## src/rtl/cpu_ctrl_pkg.sv

```systemverilog
// ---------------------------------------------------------------------------
// Package: cpu_ctrl_pkg
// Purpose: Shared definitions for the execute-stage control-flow logic.
//   - PNZ flag bit positions (P=2, N=1, Z=0)
//   - default PC/target address width
//   - helper that evaluates a PNZ condition mask against a flag vector
// Ports:   none (package)
// ---------------------------------------------------------------------------
package cpu_ctrl_pkg;

    localparam int ADDR_W_DEFAULT = 16;

    localparam int PNZ_P = 2;
    localparam int PNZ_N = 1;
    localparam int PNZ_Z = 0;

    typedef logic [2:0] pnz_t;

    // A branch condition is met when any flag selected by the mask is set.
    function automatic logic cond_met(input pnz_t cond, input pnz_t flags);
        return (cond[PNZ_P] & flags[PNZ_P]) |
               (cond[PNZ_N] & flags[PNZ_N]) |
               (cond[PNZ_Z] & flags[PNZ_Z]);
    endfunction

endpackage

```

## src/rtl/ctrl_lifo.sv

```systemverilog
// ---------------------------------------------------------------------------
// Module: ctrl_lifo
// Purpose: Small register-based LIFO used for the return-address stack and
//          the interrupt-PC stack.
//   WRAP=1: a push while full overwrites the oldest entry (circular), count
//           stays at DEPTH.
//   WRAP=0: a push while full is dropped.
//   Pop while empty is a no-op; top reads 0 whenever the stack is empty.
//   Push and pop together on a non-empty stack replace the top entry.
//   Push and pop together on an empty stack behave as a plain push.
// Ports:
//   clk      in   1       clock
//   rst_n    in   1       async active-low reset (clears entries and count)
//   push_i   in   1       push din_i
//   pop_i    in   1       pop top entry
//   din_i    in   W       data to push
//   top_o    out  W       current top entry (0 when empty)
//   count_o  out  CW      number of valid entries
//   full_o   out  1       count_o == DEPTH
// ---------------------------------------------------------------------------
module ctrl_lifo #(
    parameter int W     = 16,
    parameter int DEPTH = 8,
    parameter bit WRAP  = 1'b0
) (
    input  logic                       clk,
    input  logic                       rst_n,
    input  logic                       push_i,
    input  logic                       pop_i,
    input  logic [W-1:0]               din_i,
    output logic [W-1:0]               top_o,
    output logic [$clog2(DEPTH+1)-1:0] count_o,
    output logic                       full_o
);

    localparam int PW    = (DEPTH > 1) ? $clog2(DEPTH) : 1;
    localparam int CW    = $clog2(DEPTH + 1);
    localparam int SLOTS = 1 << PW;

    logic [W-1:0]  mem_q [SLOTS];
    logic [PW-1:0] ptr_q, ptr_d;
    logic [CW-1:0] count_q, count_d;
    logic [PW-1:0] top_idx;
    logic [PW-1:0] wr_idx;
    logic          wr_en;
    logic          empty;

    // ptr_q always points at the next free slot; when full with WRAP=1 that
    // slot holds the oldest entry, which is exactly the one to overwrite.
    assign top_idx = ptr_q - PW'(1);
    assign empty   = (count_q == '0);
    assign full_o  = (count_q == CW'(DEPTH));
    assign top_o   = empty ? '0 : mem_q[top_idx];
    assign count_o = count_q;

    // Next-state for pointer/count and the single write port.
    always_comb begin
        ptr_d   = ptr_q;
        count_d = count_q;
        wr_en   = 1'b0;
        wr_idx  = ptr_q;
        if (push_i && pop_i && !empty) begin
            wr_en  = 1'b1;
            wr_idx = top_idx;
        end else if (push_i) begin
            if (!full_o) begin
                wr_en   = 1'b1;
                ptr_d   = ptr_q + PW'(1);
                count_d = count_q + CW'(1);
            end else if (WRAP) begin
                wr_en = 1'b1;
                ptr_d = ptr_q + PW'(1);
            end
        end else if (pop_i && !empty) begin
            ptr_d   = ptr_q - PW'(1);
            count_d = count_q - CW'(1);
        end
    end

    // Storage and pointers; everything clears on reset.
    always_ff @(posedge clk or negedge rst_n) begin
        if (!rst_n) begin
            ptr_q   <= '0;
            count_q <= '0;
            for (int i = 0; i < SLOTS; i++) begin
                mem_q[i] <= '0;
            end
        end else begin
            ptr_q   <= ptr_d;
            count_q <= count_d;
            if (wr_en) begin
                mem_q[wr_idx] <= din_i;
            end
        end
    end

endmodule

```

## src/rtl/branch_ctrl_unit.sv

```systemverilog
// ---------------------------------------------------------------------------
// Module: branch_ctrl_unit
// Purpose: Execute-stage control-flow resolver. Holds the PNZ flags, resolves
//          conditional branches, calls and returns, keeps a return-address
//          stack (circular) and a nestable interrupt-PC stack, and drives the
//          fetch-stage redirect.
// Configuration macro: FLAG_BYPASS_EN
//   defined   : a branch sees pnz_new when flag_we is set in the same cycle
//   undefined : a branch always sees the registered flags pnz_q
// Ports:
//   clk, rst_n     clock, async active-low reset
//   ex_valid       EX instruction valid; gates every state update
//   pc             PC of the EX instruction
//   alu_target     branch target computed by the ALU
//   br, cond       conditional branch and its PNZ mask
//   save_addr      branch is a call (push pc+1 when taken)
//   ret            return from call or interrupt
//   flag_we        load pnz_new into the flags
//   pnz_new        flags produced by the ALU
//   int_req        interrupt request
//   branch_addr    redirect target
//   branch_taken   redirect fetch this cycle
//   int_ack        interrupt accepted this cycle
//   int_state_out  inside an interrupt handler (int_level != 0)
//   int_level      current interrupt nesting depth
//   pnz_q          registered flags
//   ras_ovf        sticky: push while RAS full
//   ras_unf        sticky: pop while RAS empty
// ---------------------------------------------------------------------------
module branch_ctrl_unit
    import cpu_ctrl_pkg::*;
#(
    parameter int ADDR_W    = ADDR_W_DEFAULT,
    parameter int RAS_DEPTH = 8,
    parameter int INT_DEPTH = 2
) (
    input  logic                           clk,
    input  logic                           rst_n,
    input  logic                           ex_valid,
    input  logic [ADDR_W-1:0]              pc,
    input  logic [ADDR_W-1:0]              alu_target,
    input  logic                           br,
    input  logic [2:0]                     cond,
    input  logic                           save_addr,
    input  logic                           ret,
    input  logic                           flag_we,
    input  logic [2:0]                     pnz_new,
    input  logic                           int_req,
    output logic [ADDR_W-1:0]              branch_addr,
    output logic                           branch_taken,
    output logic                           int_ack,
    output logic                           int_state_out,
    output logic [$clog2(INT_DEPTH+1)-1:0] int_level,
    output logic [2:0]                     pnz_q,
    output logic                           ras_ovf,
    output logic                           ras_unf
);

    localparam int RCW = $clog2(RAS_DEPTH + 1);

    logic [ADDR_W-1:0] ras_top, int_top, pc_inc;
    logic [RCW-1:0]    ras_count;
    logic              ras_full, ras_empty, int_full;
    logic              active, in_int, taken_br;
    logic              ret_int, ret_ras, ras_push;
    pnz_t              flags_eff, pnz_d;
    logic              ras_ovf_q, ras_ovf_d, ras_unf_q, ras_unf_d;

    // An accepted interrupt squashes the EX instruction: it will be
    // re-executed on return, so it must not redirect or touch any state.
    assign int_ack = ex_valid & int_req & ~int_full;
    assign active  = ex_valid & ~int_ack;
    assign in_int  = (int_level != '0);

`ifdef FLAG_BYPASS_EN
    assign flags_eff = flag_we ? pnz_new : pnz_q;
`else
    assign flags_eff = pnz_q;
`endif

    assign taken_br  = br & cond_met(cond, flags_eff);
    assign pc_inc    = pc + ADDR_W'(1);
    assign ras_empty = (ras_count == '0);

    // A return inside a handler unwinds the interrupt stack only.
    assign ret_int  = active & ret & in_int;
    assign ret_ras  = active & ret & ~in_int;
    assign ras_push = active & save_addr & taken_br & ~ret_int;

    assign branch_taken  = active & (taken_br | ret);
    assign int_state_out = in_int;
    assign ras_ovf       = ras_ovf_q;
    assign ras_unf       = ras_unf_q;

    // Redirect target; held at zero when the instruction is invalid or squashed.
    always_comb begin
        branch_addr = '0;
        if (active) begin
            if (ret) begin
                branch_addr = in_int ? int_top : ras_top;
            end else begin
                branch_addr = alu_target;
            end
        end
    end

    // Flag and sticky-status next state. A simultaneous push+pop on a full
    // RAS is a replace, not an overflow.
    always_comb begin
        pnz_d     = pnz_q;
        ras_ovf_d = ras_ovf_q;
        ras_unf_d = ras_unf_q;
        if (active && flag_we) begin
            pnz_d = pnz_new;
        end
        if (ras_push && ras_full && !ret_ras) begin
            ras_ovf_d = 1'b1;
        end
        if (ret_ras && ras_empty) begin
            ras_unf_d = 1'b1;
        end
    end

    // Flag and sticky-status registers.
    always_ff @(posedge clk or negedge rst_n) begin
        if (!rst_n) begin
            pnz_q     <= '0;
            ras_ovf_q <= 1'b0;
            ras_unf_q <= 1'b0;
        end else begin
            pnz_q     <= pnz_d;
            ras_ovf_q <= ras_ovf_d;
            ras_unf_q <= ras_unf_d;
        end
    end

    ctrl_lifo #(
        .W     (ADDR_W),
        .DEPTH (RAS_DEPTH),
        .WRAP  (1'b1)
    ) u_ras (
        .clk     (clk),
        .rst_n   (rst_n),
        .push_i  (ras_push),
        .pop_i   (ret_ras),
        .din_i   (pc_inc),
        .top_o   (ras_top),
        .count_o (ras_count),
        .full_o  (ras_full)
    );

    ctrl_lifo #(
        .W     (ADDR_W),
        .DEPTH (INT_DEPTH),
        .WRAP  (1'b0)
    ) u_int_stack (
        .clk     (clk),
        .rst_n   (rst_n),
        .push_i  (int_ack),
        .pop_i   (ret_int),
        .din_i   (pc),
        .top_o   (int_top),
        .count_o (int_level),
        .full_o  (int_full)
    );

endmodule

```

## config.mk

```make
export PLATFORM = asap7
export DESIGN_NAME = branch_ctrl_unit
export DESIGN_NICKNAME = d
export VERILOG_FILES = /design/src/rtl/cpu_ctrl_pkg.sv /design/src/rtl/ctrl_lifo.sv /design/src/rtl/branch_ctrl_unit.sv
export SDC_FILE = /design/constraint.sdc
export NUM_CORES = 1
export LEC_CHECK = 0
export BUFFER_PORTS_ARGS = -buffer_cell BUFx2_ASAP7_75t_R
export CAP_MARGIN = 5
export CORE_MARGIN = 1
export CORE_UTILIZATION = 60
export CORNER = BC
export DETAILED_ROUTE_END_ITERATION = 10
export PLACE_DENSITY_LB_ADDON = 0.15
export SLEW_MARGIN = 20
export SYNTH_ARGS = -nofsm -noshare
export SYNTH_HDL_FRONTEND = slang
export SYNTH_SLANG_ARGS = --single-unit
```

## constraint.sdc

```tcl
# times in ps, capacitances in fF
create_clock -name clk -period 280 [get_ports clk]
set_input_delay 28 -clock clk [delete_from_list [all_inputs] [get_ports clk]]
set_output_delay 28 -clock clk [all_outputs]
set_load 2 [all_outputs]
```

# == Yosys cells after proc, flatten, opt, wreduce, memory -nomap -nowiden ==
# Cells that the tools add are included.
# word_totals
word_cells,121
register_bits,175
output_inout_bits,26
# classes
addsub,9
mux,35
reduce_logical,23
bitwise_logic,27
magnitude_cmp,6
n_eq_ne,4
# ops
op,count
16-bit 2-to-1 mux,12
128-bit bitwise mux,1
16-bit binary-select mux with 3-bit select,1
16-bit demux with 3-bit select,1
32-bit bitwise mux,1
"16-bit by 1-bit adder with 16-bit output, second input constant",1
16-bit demux with 1-bit select,1
1-bit AND,14
1-bit logical AND,12
4-bit 2-to-1 mux,3
1-bit 2-to-1 mux,9
3-bit 2-to-1 mux,3
"4-bit greater-or-equal comparator, second input constant",2
3-bit inverter with 4-bit output,2
2-bit 2-to-1 mux,3
1-bit inverter,6
3-bit AND reduction,2
2-bit nonzero test,3
"4-bit by 1-bit adder with 4-bit output, second input constant",1
"4-bit equality test, second input constant",1
"2-bit greater-or-equal comparator, second input constant",2
4-bit logical NOT,1
"4-bit by 1-bit less-than comparator with 1-bit output, second input constant",1
"2-bit inequality test, second input constant",2
14 further kinds,19

# == Logic depth before layout (Yosys ltp) ==
# logic_depth
ltp_word,18
depth_mapped,9
ltp_nobuf,8

# == Modules after synthesis ==
# A second synthesis with hierarchy kept.
# hier_totals
hier_cells,1133
area_unflattened_um2,156.429
# by_module_without_submodules
module,seq_area_each_um2,instances,cells_each,area_per_inst_um2
ctrl_lifo at u_ras,51.176,1,781,111.785
ctrl_lifo at u_int_stack,13.268,1,212,29.160
branch_ctrl_unit,1.895,1,140,15.484

# == Worst setup path after synthesis ==
# No wires, ideal clock.
# synth_timing
kind,reg2out
startpoint,register u_ras.ptr_q[1]
endpoint,output port branch_addr[0]
slack_ps,38.9
arrival_ps,213.1
n_path_buf,3
t_required_ps,252.0
path_stages_with_launch,10
cell_sequence,DFFASRHQNx1 > BUFx3 > INVx1 > BUFx3 > NAND2x1 > BUFx2 > OA222x2 > AOI22x1 > AO221x1 > OA211x2
# synth_between
elab_chain_len,9
# synth_rtl
item,line,rtl
from (decl),ctrl_lifo.sv:41,"logic [PW-1:0] ptr_q, ptr_d;"
from (signal assigned),ctrl_lifo.sv:89,ptr_q <= ptr_d;
3-bit by 1-bit subtractor with 3-bit output,ctrl_lifo.sv:50,assign top_idx = ptr_q - PW'(1);
3-bit inverter with 4-bit output (implied by the code),ctrl_lifo.sv:53,assign top_o = empty ? '0 : mem_q[top_idx];
16-bit binary-select mux with 3-bit select,ctrl_lifo.sv:53,
16-bit 2-to-1 mux (implied by the code) (2 in a row),ctrl_lifo.sv:53,
16-bit 2-to-1 mux,ctrl_lifo.sv:53,
16-bit 2-to-1 mux,branch_ctrl_unit.sv:100,branch_addr = in_int ? int_top : ras_top;
16-bit 2-to-1 mux,branch_ctrl_unit.sv:99,if (ret) begin
16-bit 2-to-1 mux,branch_ctrl_unit.sv:98,if (active) begin
to (decl),branch_ctrl_unit.sv:49,"output logic [ADDR_W-1:0] branch_addr,"
# Every way passes these cells. The select of a mux whose other input is x is not followed.

# == Worst setup path after layout ==
# layout_timing
startpoint,register u_ras.ptr_q[1]
endpoint,output port branch_addr[3]
# The elaborated chain is that of the path after synthesis.

==> results.md <==
- For this design the top-level I/O count stands at ~70.
- In this run the deepest clock path goes through 2 buffers.
- The setup check on the worst reg-to-reg path leaves a slack of 4 ps.
- The number of hold violations in the final report is 0.
- STA puts the critical path data arrival time at approximately 290 ps.
- Across the VDD grid, the largest voltage drop is approximately 12 mV.
- The data required time of the worst path is between 200 and 300 ps.
- The sequential cell area fraction in the yosys report is 0.4646.
- For this run, the slowest stage of the critical path takes about 47 ps.
- The flow ran to the end, but the final reports show violations.
- After detailed routing, the number of remaining DRC violations is 0.
- The number of clock buffers added by TritonCTS is 17.
- Counting flops and latches in the post-synthesis netlist gives 175.
- The area growth from synthesis to layout is 19.74%.
- The cell area after layout is 171.0 sq um.
- The area share of the leading cell type in the synthesized netlist is 0.4646.
- The kind of path behind the tightest hold check is in2async.
- For the pin with the worst max-slew slack, the measured transition is ~120 ps.
- The placement row count is 56.
- After detailed routing, the number of vias per cell comes to ~8.1.
- The post-layout instance count excluding filler cells is between 1000 and 1500.
- The horizontal extent of the die is approximately 17 microns.
- The number of cells after detailed placement is roughly 1200.
- In the detailed route, the total length drawn on M3 is ~1800 microns.
- The number of max-slew violations in the final report is 0.
- The most common cell in the netlist is DFFASRHQNx1.
- On the critical path the largest part of the delay comes from compound AO/OA/AOI/OAI gates.
- The die outline height is roughly 17 microns.
- STA classifies the critical path startpoint as a register.
- The number of global-route vias before repair came to 9517.
- The startpoint-to-endpoint class of the critical path is reg2out.
- The analysis attributes to cell leakage a power of roughly 0.096 uW.
- After the first detailed-routing iteration, the DRC count stood at between 400 and 500.
- Max-cap violations in this run came to 0.
- The number of nets in the layout is approximately 1300.
- The number of distinct library cell variants in the gate-level netlist after synthesis is 42.
- Routability-driven placement finished with a final weighted congestion of around 0.62.
- The final reports fail on setup timing.
- The number of cells produced by synthesis is 929.
- The power density of the placed cells is ~27000 nW/um^2.
- For this run, the top clock speed supported by timing is roughly 3200 MHz.
- For this design, the slowest cell found on the critical path is DFFASRHQNx1.
- The number of port buffers is 71.
- The cell type with the highest aggregate area in the netlist is DFFASRHQNx1.
- By count the netlist is led by DFFASRHQNx1 (175), AOI21x1 (93), AO21x1 (83).
- TritonCTS built the clock tree.
- In this run the remaining antenna-violating nets after routing total 0.
- After detailed routing, the average wire length per cell comes to about 2.6 microns.
- The area of the core region is between 200 and 250 sq um.
- For this configuration, the core starts out at a cell density of 0.6136.
- The worst setup path is captured at an output port.
- The number of H-tree branching levels is 4.
- The number of buffer and inverter instances along the worst setup path is 4.
- The async set or reset register ratio after synthesis is 1.000.
- For this block, the via count after detailed routing is 10910.
- The worst slew slack as a fraction of its limit is 0.6163.
- In the post-synthesis netlist, the biggest area contributors are DFFASRHQNx1 (46%), AOI21x1 (7.6%), AO21x1 (5.1%).
- Of the cells placed in the final design, the portion with a size suffix greater than 1 is 0.3276.
- Hold timing on the final database bottoms out at a slack of around 1.9 ps.
- The final worst setup slack is -36.72 ps.
- The setup total negative slack is -522.6 ps.
- The sum of routed wire segments on M2 is approximately 1100 microns.
- The number of cells on the worst reg-to-reg path is 7.
- 0 antenna diodes ended up in the layout.
- The standard cell area after detailed placement is around 160 sq um.
- The global-route usage over all layers is 0.1424.
- The first global-routing pass estimated ~5400 microns of wire.
- The number of setup violations in the final report is 16.
- The critical path runs through a total of 9 cells.
- The HPWL after detailed placement is between 2000 and 2500 microns.
- Setup repair after global routing could not meet its margin everywhere.
- In this run the worst path has a maximum fanout of 8.
- CTS placed an instance of BUFx4 at the clock tree root.
- The floorplan step defined a die boundary enclosing 303.7 sq um.
- A synthesized cell averages roughly 0.15 sq um.
- The terminus of the critical flop-to-flop path is u_ras.mem_q[51].
- After clock tree synthesis, the clock-pin slew on the worst setup and hold paths is between 10 and 15 ps.
- The synthesized area is approximately 140 sq um.
- The worst register-to-register path begins at u_ras.count_o[3].
- The pre-CTS worst setup slack is around 11 ps.
- Of the available clock period, the critical path in the final layout requires 1.131.
- The clock insertion delay at the later pin of the skew report is ~67 ps.
- The most repeated library cell on the critical path is BUFx6f.
- The clock sink count is 175.
- For the finished layout, the period the worst path requires is 316.7 ps.
- For this run, the number of Yosys warnings is 1.
- The routed design has about 3500 microns of wire.
- The total overflow left after global routing is 0.
- The worst setup skew after layout is 6.589 ps.
- The largest net degree at the start of global routing is between 40 and 50.
- The pre-antenna-repair detailed-routing pass consisted of 4 iterations.
- The signal on the critical path passes through BUFx6f, INVx8, NAND2x2, BUFx6f, OA222x2, AOI22x1, AO221x1, OA211x2, BUFx3.
- The routed length on M4 is between 500 and 600 microns.
- The primary flip-flop cell chosen by synthesis mapping is DFFASRHQNx1.
-- timing repair --
item                                    in CTS  in global routing
gates resized for setup                     63                  3
setup buffers                               11                  0
hold buffers                                48                  0
endpoints found under the setup margin      16                 16
gates cloned                                11                  0
hold endpoints to repair                    85                  0
pin swaps                                   37                 18
-- how the worst max path moves through the flow --
stage,startpoint,to
after floorplan,u_ras.ptr_q[1],branch_addr[0]
after global placement,u_ras.ptr_q[1],branch_addr[12]
after detailed placement,u_ras.ptr_q[1],branch_addr[12]
after CTS,u_ras.ptr_q[1],branch_addr[7]
after global routing,u_ras.ptr_q[1],branch_addr[9]
final,u_ras.ptr_q[1],branch_addr[3]
-- worst reg2reg max path: cells and delay by family (launching register included) --
| kind | cells | stage delay, ps |
|---|---|---|
| XOR/XNOR | 1 | 28 |
| AO/OA/AOI/OAI | 1 | 10 |
| buffers and inverters | 1 | 32 |
| flip-flops | 1 | 50 |
| AND/OR/NAND/NOR | 4 | 138 |
-- state kept, by name (all words and copies together), names as in the netlist --
register / count
pnz_q: 3
ras_ovf: 1
ras_unf: 1
u_int_stack.count_o: 2
u_int_stack.mem_q: 32
u_int_stack.ptr_q: 1
u_ras.count_o: 4
u_ras.mem_q: 128
u_ras.ptr_q: 3
-- cell families after synthesis --
kind of cell | count (synthesis) | share of synthesized area
adder cells (fa/ha/maj) | 1 | 0.001430
AND/OR/NAND/NOR | 277 | 0.1865
XOR/XNOR | 28 | 0.03176
flip-flops | 175 | 0.4646
buffers and inverters | 127 | 0.06137
AO/OA/AOI/OAI | 320 | 0.2541
other | 1 | 0.0003063
-- per-stage QoR --
step / utilization / total power, uW
floorplan: - / 3264
global placement: 0.6721 / 3532
detailed placement: 0.6721 / 3548
CTS: 0.7345 / 4623
global route: 0.7347 / 4764
finish: 0.7347 / 4659
-- placed cells by master (no fill, tap or decap), types with 23 or more instances in the layout --
cell	count
TIEHIx1	175
AO21x1	83
OA21x2	50
OA211x2	23
NOR2x1	34
BUFx2	102
DFFASRHQNx1	175
AND2x2	36
AOI21x1	93
BUFx3	53
NAND2x1	62
INVx1	30
AND3x1	51
AND5x1	50
-- area by class of cell --
type / instances / area [sq um]
flip-flops and latches: 175 / 66.34
multi-input cells: 628 / 68.54
clock buffers: 18 / 3.601
fillers: 1135 / 61.73
clock inverters: 14 / 3.237
repair buffers: 183 / 16.40
inverters: 37 / 1.925
well taps: 112 / 3.266
tie cells: 175 / 7.655
-- power by group --
part	switching [uW]	total, uW	leakage, uW	internal (uW)
Sequential	271	1680	0.0221	1410
Combinational	1120	2140	0.0691	1020
Clock	433	841	0.00479	408
-- routing by layer --
layer,up-vias,GRT usage,share of wire
M7,-,0,0
M6,0,0,0
M5,0,0.02915,0.025
M4,103,0.03063,0.14
M3,1032,0.2910,0.51
M2,6021,0.3479,0.32
M1,3753,-,-
(Power assumes the default switching activity.)
